===== config.mk =====
export PLATFORM = ihp-sg13g2
export DESIGN_NAME = piano_poly_tone
export DESIGN_NICKNAME = d
export VERILOG_FILES = /design/src/rtl/piano_poly_tone.sv
export SDC_FILE = /design/constraint.sdc
export NUM_CORES = 1
export LEC_CHECK = 0
export BUFFER_PORTS_ARGS = -buffer_cell sg13g2_buf_2
export CAP_MARGIN = 20
export CELL_PAD_IN_SITES_DETAIL_PLACEMENT = 2
export CELL_PAD_IN_SITES_GLOBAL_PLACEMENT = 2
export CORE_MARGIN = 30
export CORE_UTILIZATION = 38
export DETAILED_ROUTE_END_ITERATION = 10
export GPL_ROUTABILITY_DRIVEN = 0
export PLACE_DENSITY_LB_ADDON = 0.08
export SLEW_MARGIN = 20
export SYNTH_ARGS = -nofsm -noshare
export SYNTH_HDL_FRONTEND = slang
export SYNTH_SLANG_ARGS = --single-unit

===== constraint.sdc =====
create_clock -name CLK -period 1.8 [get_ports CLK]
set_input_delay 0.36 -clock CLK [delete_from_list [all_inputs] [get_ports CLK]]
set_output_delay 0.36 -clock CLK [all_outputs]
set_load 0.005 [all_outputs]

===== src/rtl/piano_poly_tone.sv =====
// Polyphonic-input square-wave tone generator: NUM_KEYS synchronised and debounced keys,
// lowest-index pressed key sounds at its table half period, shifted down by the octave input.
module piano_poly_tone #(
  parameter int NUM_KEYS  = 8,
  parameter int IDX_W     = 3,
  parameter int TICK_DIV  = 2500,
  parameter int DEB_TICKS = 200,
  parameter int HP_W      = 10,
  parameter logic [NUM_KEYS*HP_W-1:0] HALF_TABLE =
    {10'd38, 10'd40, 10'd45, 10'd51, 10'd57, 10'd60, 10'd68, 10'd76}
) (
  input  logic                CLK,
  input  logic                RST,
  input  logic [NUM_KEYS-1:0] KEY_N,
  input  logic [1:0]          OCT,
  input  logic                MUTE,
  output logic                Speaker,
  output logic [NUM_KEYS-1:0] LED,
  output logic                NOTE_ON,
  output logic [IDX_W-1:0]    NOTE_IDX
);

  localparam int TW = (TICK_DIV > 1) ? $clog2(TICK_DIV) : 1;
  localparam int DW = (DEB_TICKS > 1) ? $clog2(DEB_TICKS) : 1;
  localparam logic [TW-1:0] TICK_LAST = TW'(TICK_DIV - 1);
  localparam logic [DW-1:0] DEB_LAST  = DW'(DEB_TICKS - 1);

  typedef enum logic {IDLE, PLAY} state_t;

  logic [TW-1:0]       tick_cnt;
  logic                tick;
  logic [NUM_KEYS-1:0] key_meta;
  logic [NUM_KEYS-1:0] key_sync;
  logic [NUM_KEYS-1:0] stable;
  logic [DW-1:0]       deb_cnt [NUM_KEYS];
  logic [IDX_W-1:0]    win;
  logic [HP_W-1:0]     win_hp;
  logic [HP_W-1:0]     hp_shift;
  logic [HP_W-1:0]     hp_eff;
  logic                any_key;
  state_t              state, state_n;
  logic [IDX_W-1:0]    idx, idx_n;
  logic [HP_W-1:0]     hp, hp_n;
  logic [HP_W-1:0]     phase, phase_n;
  logic                tone, tone_n;

  assign tick = (tick_cnt == TICK_LAST);

  always_ff @(posedge CLK or negedge RST) begin
    if (!RST) tick_cnt <= '0;
    else if (tick) tick_cnt <= '0;
    else tick_cnt <= tick_cnt + 1'b1;
  end

  // Synchroniser resets to "released" so no phantom press is seen after reset.
  always_ff @(posedge CLK or negedge RST) begin
    if (!RST) begin
      key_meta <= '1;
      key_sync <= '1;
    end else begin
      key_meta <= KEY_N;
      key_sync <= key_meta;
    end
  end

  always_ff @(posedge CLK or negedge RST) begin
    if (!RST) begin
      stable <= '1;
      for (int k = 0; k < NUM_KEYS; k++) deb_cnt[k] <= '0;
    end else if (tick) begin
      for (int k = 0; k < NUM_KEYS; k++) begin
        if (key_sync[k] == stable[k]) begin
          deb_cnt[k] <= '0;
        end else if (deb_cnt[k] == DEB_LAST) begin
          stable[k]  <= key_sync[k];
          deb_cnt[k] <= '0;
        end else begin
          deb_cnt[k] <= deb_cnt[k] + 1'b1;
        end
      end
    end
  end

  assign LED = ~stable;

  // Descending scan so the lowest enabled pressed key wins; a zero table entry disables a key.
  always_comb begin
    win     = '0;
    win_hp  = '0;
    any_key = 1'b0;
    for (int k = NUM_KEYS - 1; k >= 0; k--) begin
      if (LED[k] && (HALF_TABLE[k*HP_W +: HP_W] != '0)) begin
        win     = IDX_W'(k);
        win_hp  = HALF_TABLE[k*HP_W +: HP_W];
        any_key = 1'b1;
      end
    end
  end

  assign hp_shift = win_hp >> OCT;
  assign hp_eff   = (hp_shift == '0) ? HP_W'(1) : hp_shift;

  always_comb begin
    state_n = state;
    idx_n   = idx;
    hp_n    = hp;
    phase_n = phase;
    tone_n  = tone;
    if (tick) begin
      case (state)
        IDLE: begin
          tone_n = 1'b0;
          if (any_key) begin
            state_n = PLAY;
            idx_n   = win;
            hp_n    = hp_eff;
            phase_n = '0;
            tone_n  = 1'b1;
          end
        end
        PLAY: begin
          if (!any_key) begin
            state_n = IDLE;
            tone_n  = 1'b0;
          end else if ((win != idx) || (hp_eff != hp)) begin
            idx_n   = win;
            hp_n    = hp_eff;
            phase_n = '0;
            tone_n  = 1'b1;
          end else if (phase == hp - HP_W'(1)) begin
            phase_n = '0;
            tone_n  = ~tone;
          end else begin
            phase_n = phase + 1'b1;
          end
        end
        default: state_n = IDLE;
      endcase
    end
  end

  always_ff @(posedge CLK or negedge RST) begin
    if (!RST) begin
      state   <= IDLE;
      idx     <= '0;
      hp      <= '0;
      phase   <= '0;
      tone    <= 1'b0;
      Speaker <= 1'b0;
    end else begin
      state   <= state_n;
      idx     <= idx_n;
      hp      <= hp_n;
      phase   <= phase_n;
      tone    <= tone_n;
      Speaker <= tone & ~MUTE;
    end
  end

  assign NOTE_ON  = (state == PLAY);
  assign NOTE_IDX = idx;

endmodule

Yosys cells after proc, flatten, opt, wreduce, memory -nomap -nowiden --
Cells that the tools add are included.
Cells by class: reduce and logical (&&, ||, !) cells 13, multiply operators 0, bitwise gates (word level) 13, shifts and indexed selects 1, $add $sub $neg 11, equal/unequal tests 24, magnitude comparators 0, divide/modulo/power cells 0, multiplexer cells 60
Operators with widths (number):
- 2-to-1 mux 10 bit | 15
- 2-to-1 mux 8 bit | 16
- adder 8 x 1 -> 8 bit, second input constant | 8
- == test 8 bit, second input constant | 8
- one-hot mux 10 bit (2 select lines) | 2
- 2-to-1 mux 3 bit | 11
- AND reduction 3 bit | 9
- adder 12 x 1 -> 12 bit, second input constant | 1
- == test 12 bit, second input constant | 1
- 2-to-1 mux 1 bit | 12
- 2-to-1 mux 12 bit | 1
- inverter 1 bit | 11
- adder 10 x 1 -> 10 bit, second input constant | 1
- == test 10 bit | 1
- logical NOT 10 bit | 1
- != test 10 bit | 1
- right shift 10 x 2 -> 10 bit | 1
- subtractor 10 x 1 -> 10 bit, second input constant | 1
- == test 1 bit | 8
- inverter 8 bit | 1
- 2-to-1 mux 6 bit | 1
- one-hot mux 3 bit (2 select lines) | 1
- != test 2 bit, second input constant | 2
- != test 4 x 2 -> 1 bit, second input constant | 1
- other kinds (7) | 7
Storage, ports and cells: output and inout port bits 13, bits in read-only memories 0, bits in registers 126, bits in latches 0, memories 0, memory bits (writable) 0, input bits 13

Depth between registers and ports, before layout --
Gate-level depths: netlist of the first run.
word-level depth 17, depth in mapped cells 13, depth with buffers taken out 8

Worst setup path before layout of the first run --
Ideal clock, no wire load.
kind register to register, start point register stable[2], end point register hp[1], buffers on the path 4, slack 74 ps, period minus slack after synthesis 1726 ps, arrival time 1604 ps, setup time 123 ps, data required time 1677 ps, stages on the path, launching flop included 13, path through dfrbpq_1 -> buf_2 -> or2_1 -> buf_1 -> a221oi_1 -> or2_1 -> buf_2 -> and4_1 -> nor4_2 -> or2_1 -> buf_2 -> a21oi_2 -> mux2_1
Between the ends: longest elaborated chain between the ends 11, elaborated cells on any way between the ends 24
RTL lines:
- start: declaration | line 34 | logic [NUM_KEYS-1:0] stable;
- start signal: indexed assignment | line 75 | stable[k] <= key_sync[k];
- inverter 8 bit * | line 84 | assign LED = ~stable;
- 2-to-1 mux 10 bit (3 in a row) | line 92 | if (LED[k] && (HALF_TABLE[k*HP_W +: HP_W] != '0)) begin
- right shift 10 x 2 -> 10 bit | line 100 | assign hp_shift = win_hp >> OCT;
- logical NOT 10 bit | line 101 | assign hp_eff = (hp_shift == '0) ? HP_W'(1) : hp_shift;
- 2-to-1 mux 10 bit | line 101
- != test 10 bit | line 125 | end else if ((win != idx) || (hp_eff != hp)) begin
- logical OR 1 bit | line 125
- != test 2 x 1 -> 1 bit (no source line)
- AND reduction 4 bit (no source line)
- end signal: assignment | line 153 | hp <= hp_n;
- end: declaration | line 43 | logic [HP_W-1:0] hp, hp_n;
Mark *: on every way between the ends. The rest lies on a longest branch, timed or not. The select of a mux whose other input is x is not followed. A chain may end at the register's enable or synchronous reset.

Worst setup path after layout of the first run --
start point register stable[6], end point register phase[6]
Between the ends: longest elaborated chain between the ends 16, elaborated cells on any way between the ends 34
RTL lines:
- inverter 8 bit * | line 84
- 2-to-1 mux 10 bit (7 in a row) | line 92
- right shift 10 x 2 -> 10 bit | line 100
- logical NOT 10 bit | line 101
- 2-to-1 mux 10 bit | line 101
- != test 10 bit | line 125
- logical OR 1 bit | line 125
- 2-to-1 mux 10 bit | line 125
- 2-to-1 mux 10 bit | line 122 | if (!any_key) begin
- one-hot mux 10 bit (2 select lines) | line 110 | case (state)
- end signal: assignment | line 154 | phase <= phase_n;
- end: declaration | line 44 | logic [HP_W-1:0] phase, phase_n;
Marks and branches as above.

==> reports/qor.yml, run 1 <==
gr-usage-all-layers_pct: 6.64
area_growth_pct: 20.7
r2r_cells: 13
hold_viol: 0
drcViolationCount: 0
layout_common_cells: "116 x buf_1, 115 x dfrbpq_1, 112 x nand2_1"
post-route-period-util_pct: 105
fin_cells: 990
core_area_um2: 33100
p_sw_uw: 1200
yosysWarnings: 1
hold_start: "KEY_N[7]"
io_pins: 26
cts_tree: "done"
drv_slew: 0
layout_commonest_cell: "buf_1"
power_frac_comb_pct: 2.5
setup_viol: 12
cp-startpoint: "stable[6]"
dr_wl_metal3_mm: 12.2
ant_nets: 0
diodes: 0
grt.overflow.total: 0
synth_largest_type_area_fraction_pct: 47.5
p_per_area_nw_per_um2: 495
critPathLaunchType: "register"
p_total_uw: 7580
cts_root_buffer: "buf_8"
min_path_type: "input pin to register"
clock_latency_ns: 0.37
cts_hold_buffers: 0
numCtsBuffers: 49
dp_hpwl_mm: 21.4
vias: 6443
grt_max_degree: 17
r2r_start: "stable[6]"
regArea_um2: 6040
avgViaCountPerCell: 6.51
cts_buffer_depth: 3
netlist-cell-type-count: 32
placed_cells: 896
max-cap-violations: 0
ys_ff_latch: 123
drive_above_1_share_pct: 13.3
yosys-top-cells-area: "dfrbpq_1 47%, o21ai_1 6.5%, nand2_1 6.5%, a21o_1 3.6%, nor3_1 3.1%"
initial_core_util_pct: 38.4
maxSlewHeadroom_pct: 86.0
ctsHtreeMaxLevel: 5
cp.arrival_ns: 2.13
power_frac_seq_pct: 48.7
grt_pass1_wl_mm: 46.4
fin_ws_ns: -0.0849
multi_input_area_um2: 6150
pwr-share-clk_pct: 48.9
fp.dieArea_um2: 58900
tap_cells: 0
first_iter_violations: 345
tightest_slew_ns: 0.350
run_status: "complete, but fails checks"
syn_area_um2: 12700
clk_pin_slew_ns: 0.02
synth.largest_area_cell: "dfrbpq_1"
fp.dieH_um: 243
finalWirelength_mm: 29.8
seq_area_frac_synth_pct: 47.5
synth_cells: 818
rsz0062_at_grt: "true"
whs_ns: 0.0997
peakVddDrop_v: 0.0125
fin_skew_ns: 0.00478
p_leak_uw: 1.18
grt_pass1_vias: 6877
clock.fmax_ghz: 0.531
fillers: 2141
drtPass1Iterations: 4
die_w_um: 243
swShare_pct: 15.8
syn_nets: 831
rows: 48
synth_area_per_cell_um2: 15.5
cts_sinks: 123
wl_metal2_mm: 17.1
period_minus_slack_ns: 1.88
layout.nets: 1000
wl_per_cell_um: 30.1
io_buffers: 25
wl_metal4_um: 491
worstSetupPathType: "register to register"
worstPathRequired_ns: 2.04
violations: "max-fanout violations, negative setup slack"
worst_setup_path_end_kind: "register"
drv_fanout: 1
min_path_cells: 2
antenna_found_initial: 0
cp_max_fo: 8
power.internal_uw: 6380
==> kinds of logic after synthesis <==
| group | after synthesis | share of synthesized area (%) |
|---|---|---|
| and+or+nand+nor | 380 | 27.0 |
| buffers and inverters | 82 | 4.67 |
| AOI/OAI and AO/OA | 186 | 14.9 |
| muxes | 18 | 2.57 |
| xor gates and xnor gates | 29 | 3.32 |
| DFF | 123 | 47.5 |
==> what timing repair did <==
action,4_1_cts,5_1_grt
gates resized for setup,8,24
pin swaps,7,21
setup endpoints to repair,16,23
cloned,0,0
setup buffers,16,26
==> synthesized netlist by cell type <==
library cell and n:
dfrbpq_1 123, nand2_1 113, o21ai_1 91, nor3_1 43
buf_1 41, a21oi_1 38, nor2_1 37, a21o_1 36
nand2b_1 36, nand3_1 35, inv_1 27, nor4_1 22
xnor2_1 20, and2_1 19, mux2_1 18, and3_1 14
nand4_1 14, or2_1 13, a221oi_1 10, a22oi_1 10
buf_2 10, or3_1 10, xor2_1 9, nor2b_1 8
or4_1 6, buf_4 4, and4_1 3, nor4_2 3
nand3b_1 2, a21oi_2 1, nor2_2 1, nor3_2 1
==> power by group through the flow <==
| stage | Combinational (uW) | Clock (uW) | Sequential (uW) |
|---|---|---|---|
| after floorplan | 86.5 | 0 | 3710 |
| after global placement | 169 | 0 | 3720 |
| after detailed placement | 176 | 0 | 3720 |
| after CTS | 179 | 3750 | 3690 |
| after global routing | 207 | 3890 | 3690 |
| final | 187 | 3700 | 3690 |
==> flip-flops by register name, summed over array words and instances, names as in the netlist, 3 cells and up <==
register  count
hp            7
stable        8
phase        10
deb_cnt      64
key_sync      8
tick_cnt     12
key_meta      8
NOTE_IDX      3
==> metrics by stage <==
stage	area, um^2	util [%]	TNS, ns	setup slack, ns
after global routing	15300	46.3	-2.32	-0.197
after CTS	15000	45.4	0	0.00495
final	15300	46.3	-0.570	-0.0849
after global placement	13400	40.4	-0.0275	-0.0161
after floorplan	12700	-	0	0.0737
after detailed placement	13400	40.4	-1.68	-0.143
==> cell type report <==
class                      instances  share of cell area, %
multi-input combinational        613                   40.1
sequential                       123                   39.4
clock buffer                      49                   9.82
timing repair buffer             173                   9.49
inverter                          27                  0.959
clock inverter                     5                  0.178
==> routing by layer <==
layer / part of all wire (%) / global-route usage [%] / vias to the layer above
Metal4: 1.6 / 0 / 2
Metal5: 0.0034 / 0 / -
Metal2: 57 / 17.5 / 3054
Metal3: 41 / 9.87 / 77
Metal1: - / - / 3310
==> critical path, cell delays in order (launching register included) <==
cell	delay [ns]
dfrbpq_2	0.23
nand2b_1	0.11
a21oi_1	0.10
a221oi_1	0.22
buf_2	0.15
buf_1	0.10
buf_1	0.08
nand4_1	0.10
nand3_1	0.09
or2_1	0.11
buf_2	0.13
buf_1	0.12
nand3_1	0.14
nand3_1	0.07
==> path summary, 6_finish.rpt <==
path	to	slack (ns)
setup / recovery	phase[6]	-0.08
hold / removal	key_meta[7]	0.1
setup reg to reg	phase[6]	-0.08
hold reg to reg	key_sync[3]	0.19
max in group asynchronous	tick_cnt[3]	1.02
min in group asynchronous	deb_cnt[41]	0.40
(Power assumes the default switching activity.)
==> run 2, diff against run 1 <==
--- a/config.mk
+++ b/config.mk
@@ -7,10 +7,10 @@
 export LEC_CHECK = 0
 export BUFFER_PORTS_ARGS = -buffer_cell sg13g2_buf_2
 export CAP_MARGIN = 20
-export CELL_PAD_IN_SITES_DETAIL_PLACEMENT = 2
-export CELL_PAD_IN_SITES_GLOBAL_PLACEMENT = 2
+export CELL_PAD_IN_SITES_DETAIL_PLACEMENT = 0
+export CELL_PAD_IN_SITES_GLOBAL_PLACEMENT = 1
 export CORE_MARGIN = 30
-export CORE_UTILIZATION = 38
+export CORE_UTILIZATION = 40
 export DETAILED_ROUTE_END_ITERATION = 10
 export GPL_ROUTABILITY_DRIVEN = 0
 export PLACE_DENSITY_LB_ADDON = 0.08
==> run 2 against run 1 <==
- the flow finishes with violations (max-fanout violations)
- highest routed layer is now Metal4
- cell count fell by 1.8%
- count of clock-buffer cells in the layout did not move
- first-iteration DRC count fell by 9.0%
- cell area fell by 0.73%
- utilization rose by 1.9 points
- largest power group is now registers
- via count fell by 3.7%
- critical path depth fell by 3
- sequential power barely moved
==> reports/qor.yml, run 2 (synthesized netlist as in run 1, its figures left out) <==
r2r_cells: 10
avgViaCountPerCell: 6.38
pwr-share-clk_pct: 48.8
grt.overflow.total: 0
clk_pin_slew_ns: 0.02
numCtsBuffers: 49
ctsHtreeMaxLevel: 5
multi_input_area_um2: 6150
slowest_delay_ns: 0.28
p_sw_uw: 1170
fin_cells: 972
swShare_pct: 15.5
peakVddDrop_v: 0.00539
cts_tree: "done"
maxSlewHeadroom_pct: 85.9
run_status: "complete, but fails checks"
fin_skew_ns: 0.00686
r2r_start: "stable[5]"
area_growth_pct: 19.8
drv_slew: 0
io_buffers: 25
power.internal_uw: 6380
cts_sinks: 123
antenna_found_initial: 0
cts_hold_buffers: 0
min_path_cells: 2
cts_root_buffer: "buf_8"
whs_ns: 0.0993
grt_pass1_vias: 6188
fp.dieH_um: 238
grt_pass1_wl_mm: 38.4
die_w_um: 238
r2r-end: "tone"
cp.arrival_ns: 2.03
cp_slowest_cell: "or3_2"
drive_above_1_share_pct: 12.6
drcViolationCount: 0
tns_ns: 0
fp.dieArea_um2: 56700
period_minus_slack_ns: 1.77
io_pins: 26
min_path_type: "input pin to register"
first_iter_violations: 314
power_frac_comb_pct: 2.4
drv_fanout: 1
fin_area_um2: 15200
rsz0062_at_grt: "true"
max-cap-violations: 0
p_leak_uw: 1.11
fillers: 1849
worstPathRequired_ns: 2.05
critPathLaunchType: "register"
path_cells: "buf_8 > or2_1 > a221oi_1 > buf_2 > nor4_2 > a21oi_2 > nand4_1 > or3_2 > or4_1 > and3_1"
cp_max_fo: 6
regMostFlops: "deb_cnt"
setup_viol: 0
layout_commonest_cell: "dfrbpq_1"
hold_start: "KEY_N[6]"
grt_max_degree: 17
dp_hpwl_mm: 17.6
hold_viol: 0
violations: "max-fanout violations"
whs_endpoint: "key_meta[6]"
ant_nets: 0
tap_cells: 0
gr-usage-all-layers_pct: 5.58
drtPass1Iterations: 4
tightest_slew_ns: 0.354
rows: 47
cts_buffer_depth: 3
initial_core_util_pct: 40.2
layout_common_cells: "115 x dfrbpq_1, 111 x nand2_1, 108 x buf_1"
worstSetupPathType: "register to register"
worst_setup_path_end_kind: "register"
reg.largest.list: "deb_cnt x64, tick_cnt x12, phase x10"
post-route-period-util_pct: 98.6
regArea_um2: 6040
clock_latency_ns: 0.37
regToRegSetupSlack_ns: 0.03
placed_cells: 905
clock.fmax_ghz: 0.563
vias: 6202
power_frac_seq_pct: 48.8
finalWirelength_mm: 24.1
p_per_area_nw_per_um2: 497
largest_reg_flops: 64
placedInstanceArea_um2: 13400
core_area_um2: 31600
wl_per_cell_um: 24.8
layout.nets: 982
diodes: 0
-- run 2: area by class of cell --
class / instances / share of cell area (%)
clock buffer: 49 / 9.89
sequential: 123 / 39.7
multi-input combinational: 613 / 40.4
clock inverter: 5 / 0.179
timing repair buffer: 155 / 8.79
inverter: 27 / 0.967
-- run 2: worst max path at each step --
stage | start | end | slack (ns)
after global routing | stable[5] | phase[8] | -0.08
after CTS | stable[5] | phase[8] | 0.01
after floorplan | stable[2] | hp[1] | 0.07
final | stable[5] | tone | 0.03
after global placement | OCT[0] | tone | -0.007
after detailed placement | OCT[0] | phase[8] | -0.09
-- run 2: critical path, delay by kind of cell, from the launching register on --
kind,cells,cell delay (ns)
and+or+nand+nor,6,0.93
DFF,1,0.21
buffers and inverters,2,0.24
AOI/OAI and AO/OA,2,0.29
-- run 2: stage by stage --
stage	power (uW)	worst slack, ns	utilization [%]
after floorplan	3800	0.0737	-
after global placement	3890	-0.00696	42.4
after detailed placement	3890	-0.0913	42.4
after CTS	7590	0.0113	47.3
after global routing	7770	-0.0812	48.2
final	7560	0.0251	48.2
-- run 2: routing by layer --
metal   routed length (um)  GRT usage (%)
Metal3               10600           8.99
Metal4                 510         0.0682
Metal2               12900           13.7
Metal5                   0              0
-- run 2: power groups by stage --
stage	combinational (uW)	sequential, uW	clock (uW)
6_report	183	3690	3690
3_5_place_dp	173	3720	0
3_3_place_gp	170	3720	0
2_1_floorplan	86.5	3710	0
5_1_grt	203	3690	3880
4_1_cts	174	3690	3730
-- run 2: timing repair --
| item | 4_1_cts | 5_1_grt |
|---|---|---|
| pin swaps | 1 | 30 |
| hold endpoints to repair | 0 | 0 |
| setup buffers | 1 | 13 |
| setup endpoints to repair | 2 | 47 |
| resized for setup | 0 | 32 |
==> run 3, diff against run 2 <==
==> constraint.sdc (replaced) <==
create_clock -name CLK -period 2.2 [get_ports CLK]
set_input_delay 0.44 -clock CLK [delete_from_list [all_inputs] [get_ports CLK]]
set_output_delay 0.44 -clock CLK [all_outputs]
set_load 0.005 [all_outputs]
==> run 3 against run 2 <==
- the run still ends with max-fanout violations unresolved
- flip-flop and latch count is the same
- count of clock-buffer cells in the layout is the same
- global-route usage shrank 0.14 points
- worst hold slack gained 0.084 ns
- combinational power shrank 28%
- clock skew shrank 0.0030 ns
- total power shrank 19%
- critical path type unchanged
- critical endpoint is now phase[7]
- highest routed layer unchanged
==> reports/qor.yml, run 3 (synthesized netlist as in run 1, its figures left out) <==
cts_root_buffer: "buf_8"
slowest_delay_ns: 0.31
clock.fmax_ghz: 0.496
cts_tree: "done"
hold_viol: 0
cts_buffer_depth: 3
ctsHtreeMaxLevel: 5
fp.dieH_um: 238
first_iter_violations: 260
whs_ns: 0.183
swShare_pct: 15.4
vias: 5945
cp_top_family: "simple AND/OR/NAND/NOR gates"
gr-usage-all-layers_pct: 5.43
cpMostUsedCell: "nand4_1"
wl_metal4_um: 304
rsz0062_at_grt: "false"
fin_skew_ns: 0.00386
maxSlewHeadroom_pct: 83.7
io_pins: 26
post-route-period-util_pct: 91.6
tns_ns: 0
reg.largest.list: "deb_cnt x64, tick_cnt x12, phase x10"
setup_viol: 0
cp_max_fo: 8
power_frac_seq_pct: 49.0
drv_slew: 0
fin_cells: 915
pwr-share-clk_pct: 48.9
avgViaCountPerCell: 6.50
placed_cells: 861
tap_cells: 0
initial_core_util_pct: 40.2
period_minus_slack_ns: 2.01
layout.nets: 925
largest_reg_flops: 64
io_buffers: 25
wl_per_cell_um: 25.2
p_total_uw: 6160
cts_sinks: 123
min_path_type: "input pin to register"
power_frac_comb_pct: 2.1
grt_pass1_vias: 6055
p_per_area_nw_per_um2: 423
drtPass1Iterations: 4
grt_max_degree: 17
cp.arrival_ns: 2.26
worstPathRequired_ns: 2.44
finalWirelength_mm: 23.1
drv_fanout: 1
drcViolationCount: 0
regToRegSetupSlack_ns: 0.19
worst_setup_path_end_kind: "register"
layout_commonest_cell: "dfrbpq_1"
cp_slowest_cell: "nor4_2"
p_leak_uw: 1.14
run_status: "complete, but fails checks"
violations: "max-fanout violations"
layout_common_cells: "123 x dfrbpq_1, 113 x nand2_1, 91 x o21ai_1"
cts_hold_buffers: 0
wl_metal2_mm: 12.2
cts_resized: 0
crit_buf_inv: 1
ant_nets: 0
core_area_um2: 31600
critPathLaunchType: "register"
power.internal_uw: 5210
diodes: 0
area_growth_pct: 14.7
dr_wl_metal3_mm: 10.6
fp.dieArea_um2: 56700
tightest_slew_ns: 0.408
post-cts-setup-buffers: 0
antenna_found_initial: 0
max-cap-violations: 0
path_cells: "nor4_2 > o21ai_1 > a22oi_1 > xnor2_1 > nand4_1 > nor3_2 > buf_1 > nand4_1 > nand3_1"
clock_latency_ns: 0.36
p_sw_uw: 949
die_w_um: 238
grt.overflow.total: 0
worstSetupPathType: "register to register"
rows: 47
clk_pin_slew_ns: 0.02
peakVddDrop_v: 0.0100
regMostFlops: "deb_cnt"
numCtsBuffers: 49
grt_pass1_wl_mm: 37.5
dp_hpwl_mm: 17.1
drive_above_1_share_pct: 9.51
## run 3: cell types whose count changed in the layout (fill, tap and decap cells not counted), sizes merged
cell	change
buf	-57
## run 3: routing by layer
layer,GRT usage [%],share of wire (%),vias up
Metal2,13.0,53,2708
Metal3,9.14,46,76
Metal4,0,1.3,0
Metal1,-,-,3161
Metal5,0,0,-
## run 3: cell type report
| class | count | area [um^2] |
|---|---|---|
| Fill cell | 1898 | 17000 |
| Multi-Input combinational cell | 613 | 6070 |
| Sequential cell | 123 | 6030 |
| Clock buffer | 49 | 1500 |
| Timing Repair Buffer | 98 | 775 |
| Inverter | 27 | 147 |
| Clock inverter | 5 | 27.2 |
## run 3: worst paths after layout
kind                             start     endpoint  cells past startpoint
hold reg to reg            key_meta[0]  key_sync[0]                      0
setup / recovery             stable[7]     phase[7]                      9
max in group asynchronous          RST   deb_cnt[7]                      4
hold / removal                    MUTE      Speaker                      2
setup reg to reg             stable[7]     phase[7]                      9
min in group asynchronous          RST  deb_cnt[55]                      1
## run 3: power groups by stage
stage                     clock, uW  sequential (uW)  combinational [uW]
after global routing           3160             3020                 147
after detailed placement          0             3040                 131
after global placement            0             3040                 130
final                          3010             3020                 131
after floorplan                   0             3040                70.8
after CTS                      3050             3020                 132
## run 3: worst register-to-register path, stage delays in order, from the launching register on
cell      delay [ns]
dfrbpq_1        0.27
nor4_2          0.31
o21ai_1         0.11
a22oi_1         0.17
xnor2_1         0.13
nand4_1         0.19
nor3_2          0.30
buf_1           0.20
nand4_1         0.14
nand3_1         0.06
## run 3: metrics by stage
stage	setup slack (ns)	util, %	instance area, um^2
CTS	0.190	46.1	14600
detailed placement	0.125	41.3	13000
global route	0.0214	46.1	14600
global placement	0.142	41.3	13000
floorplan	0.415	-	12700
finish	0.186	46.1	14600
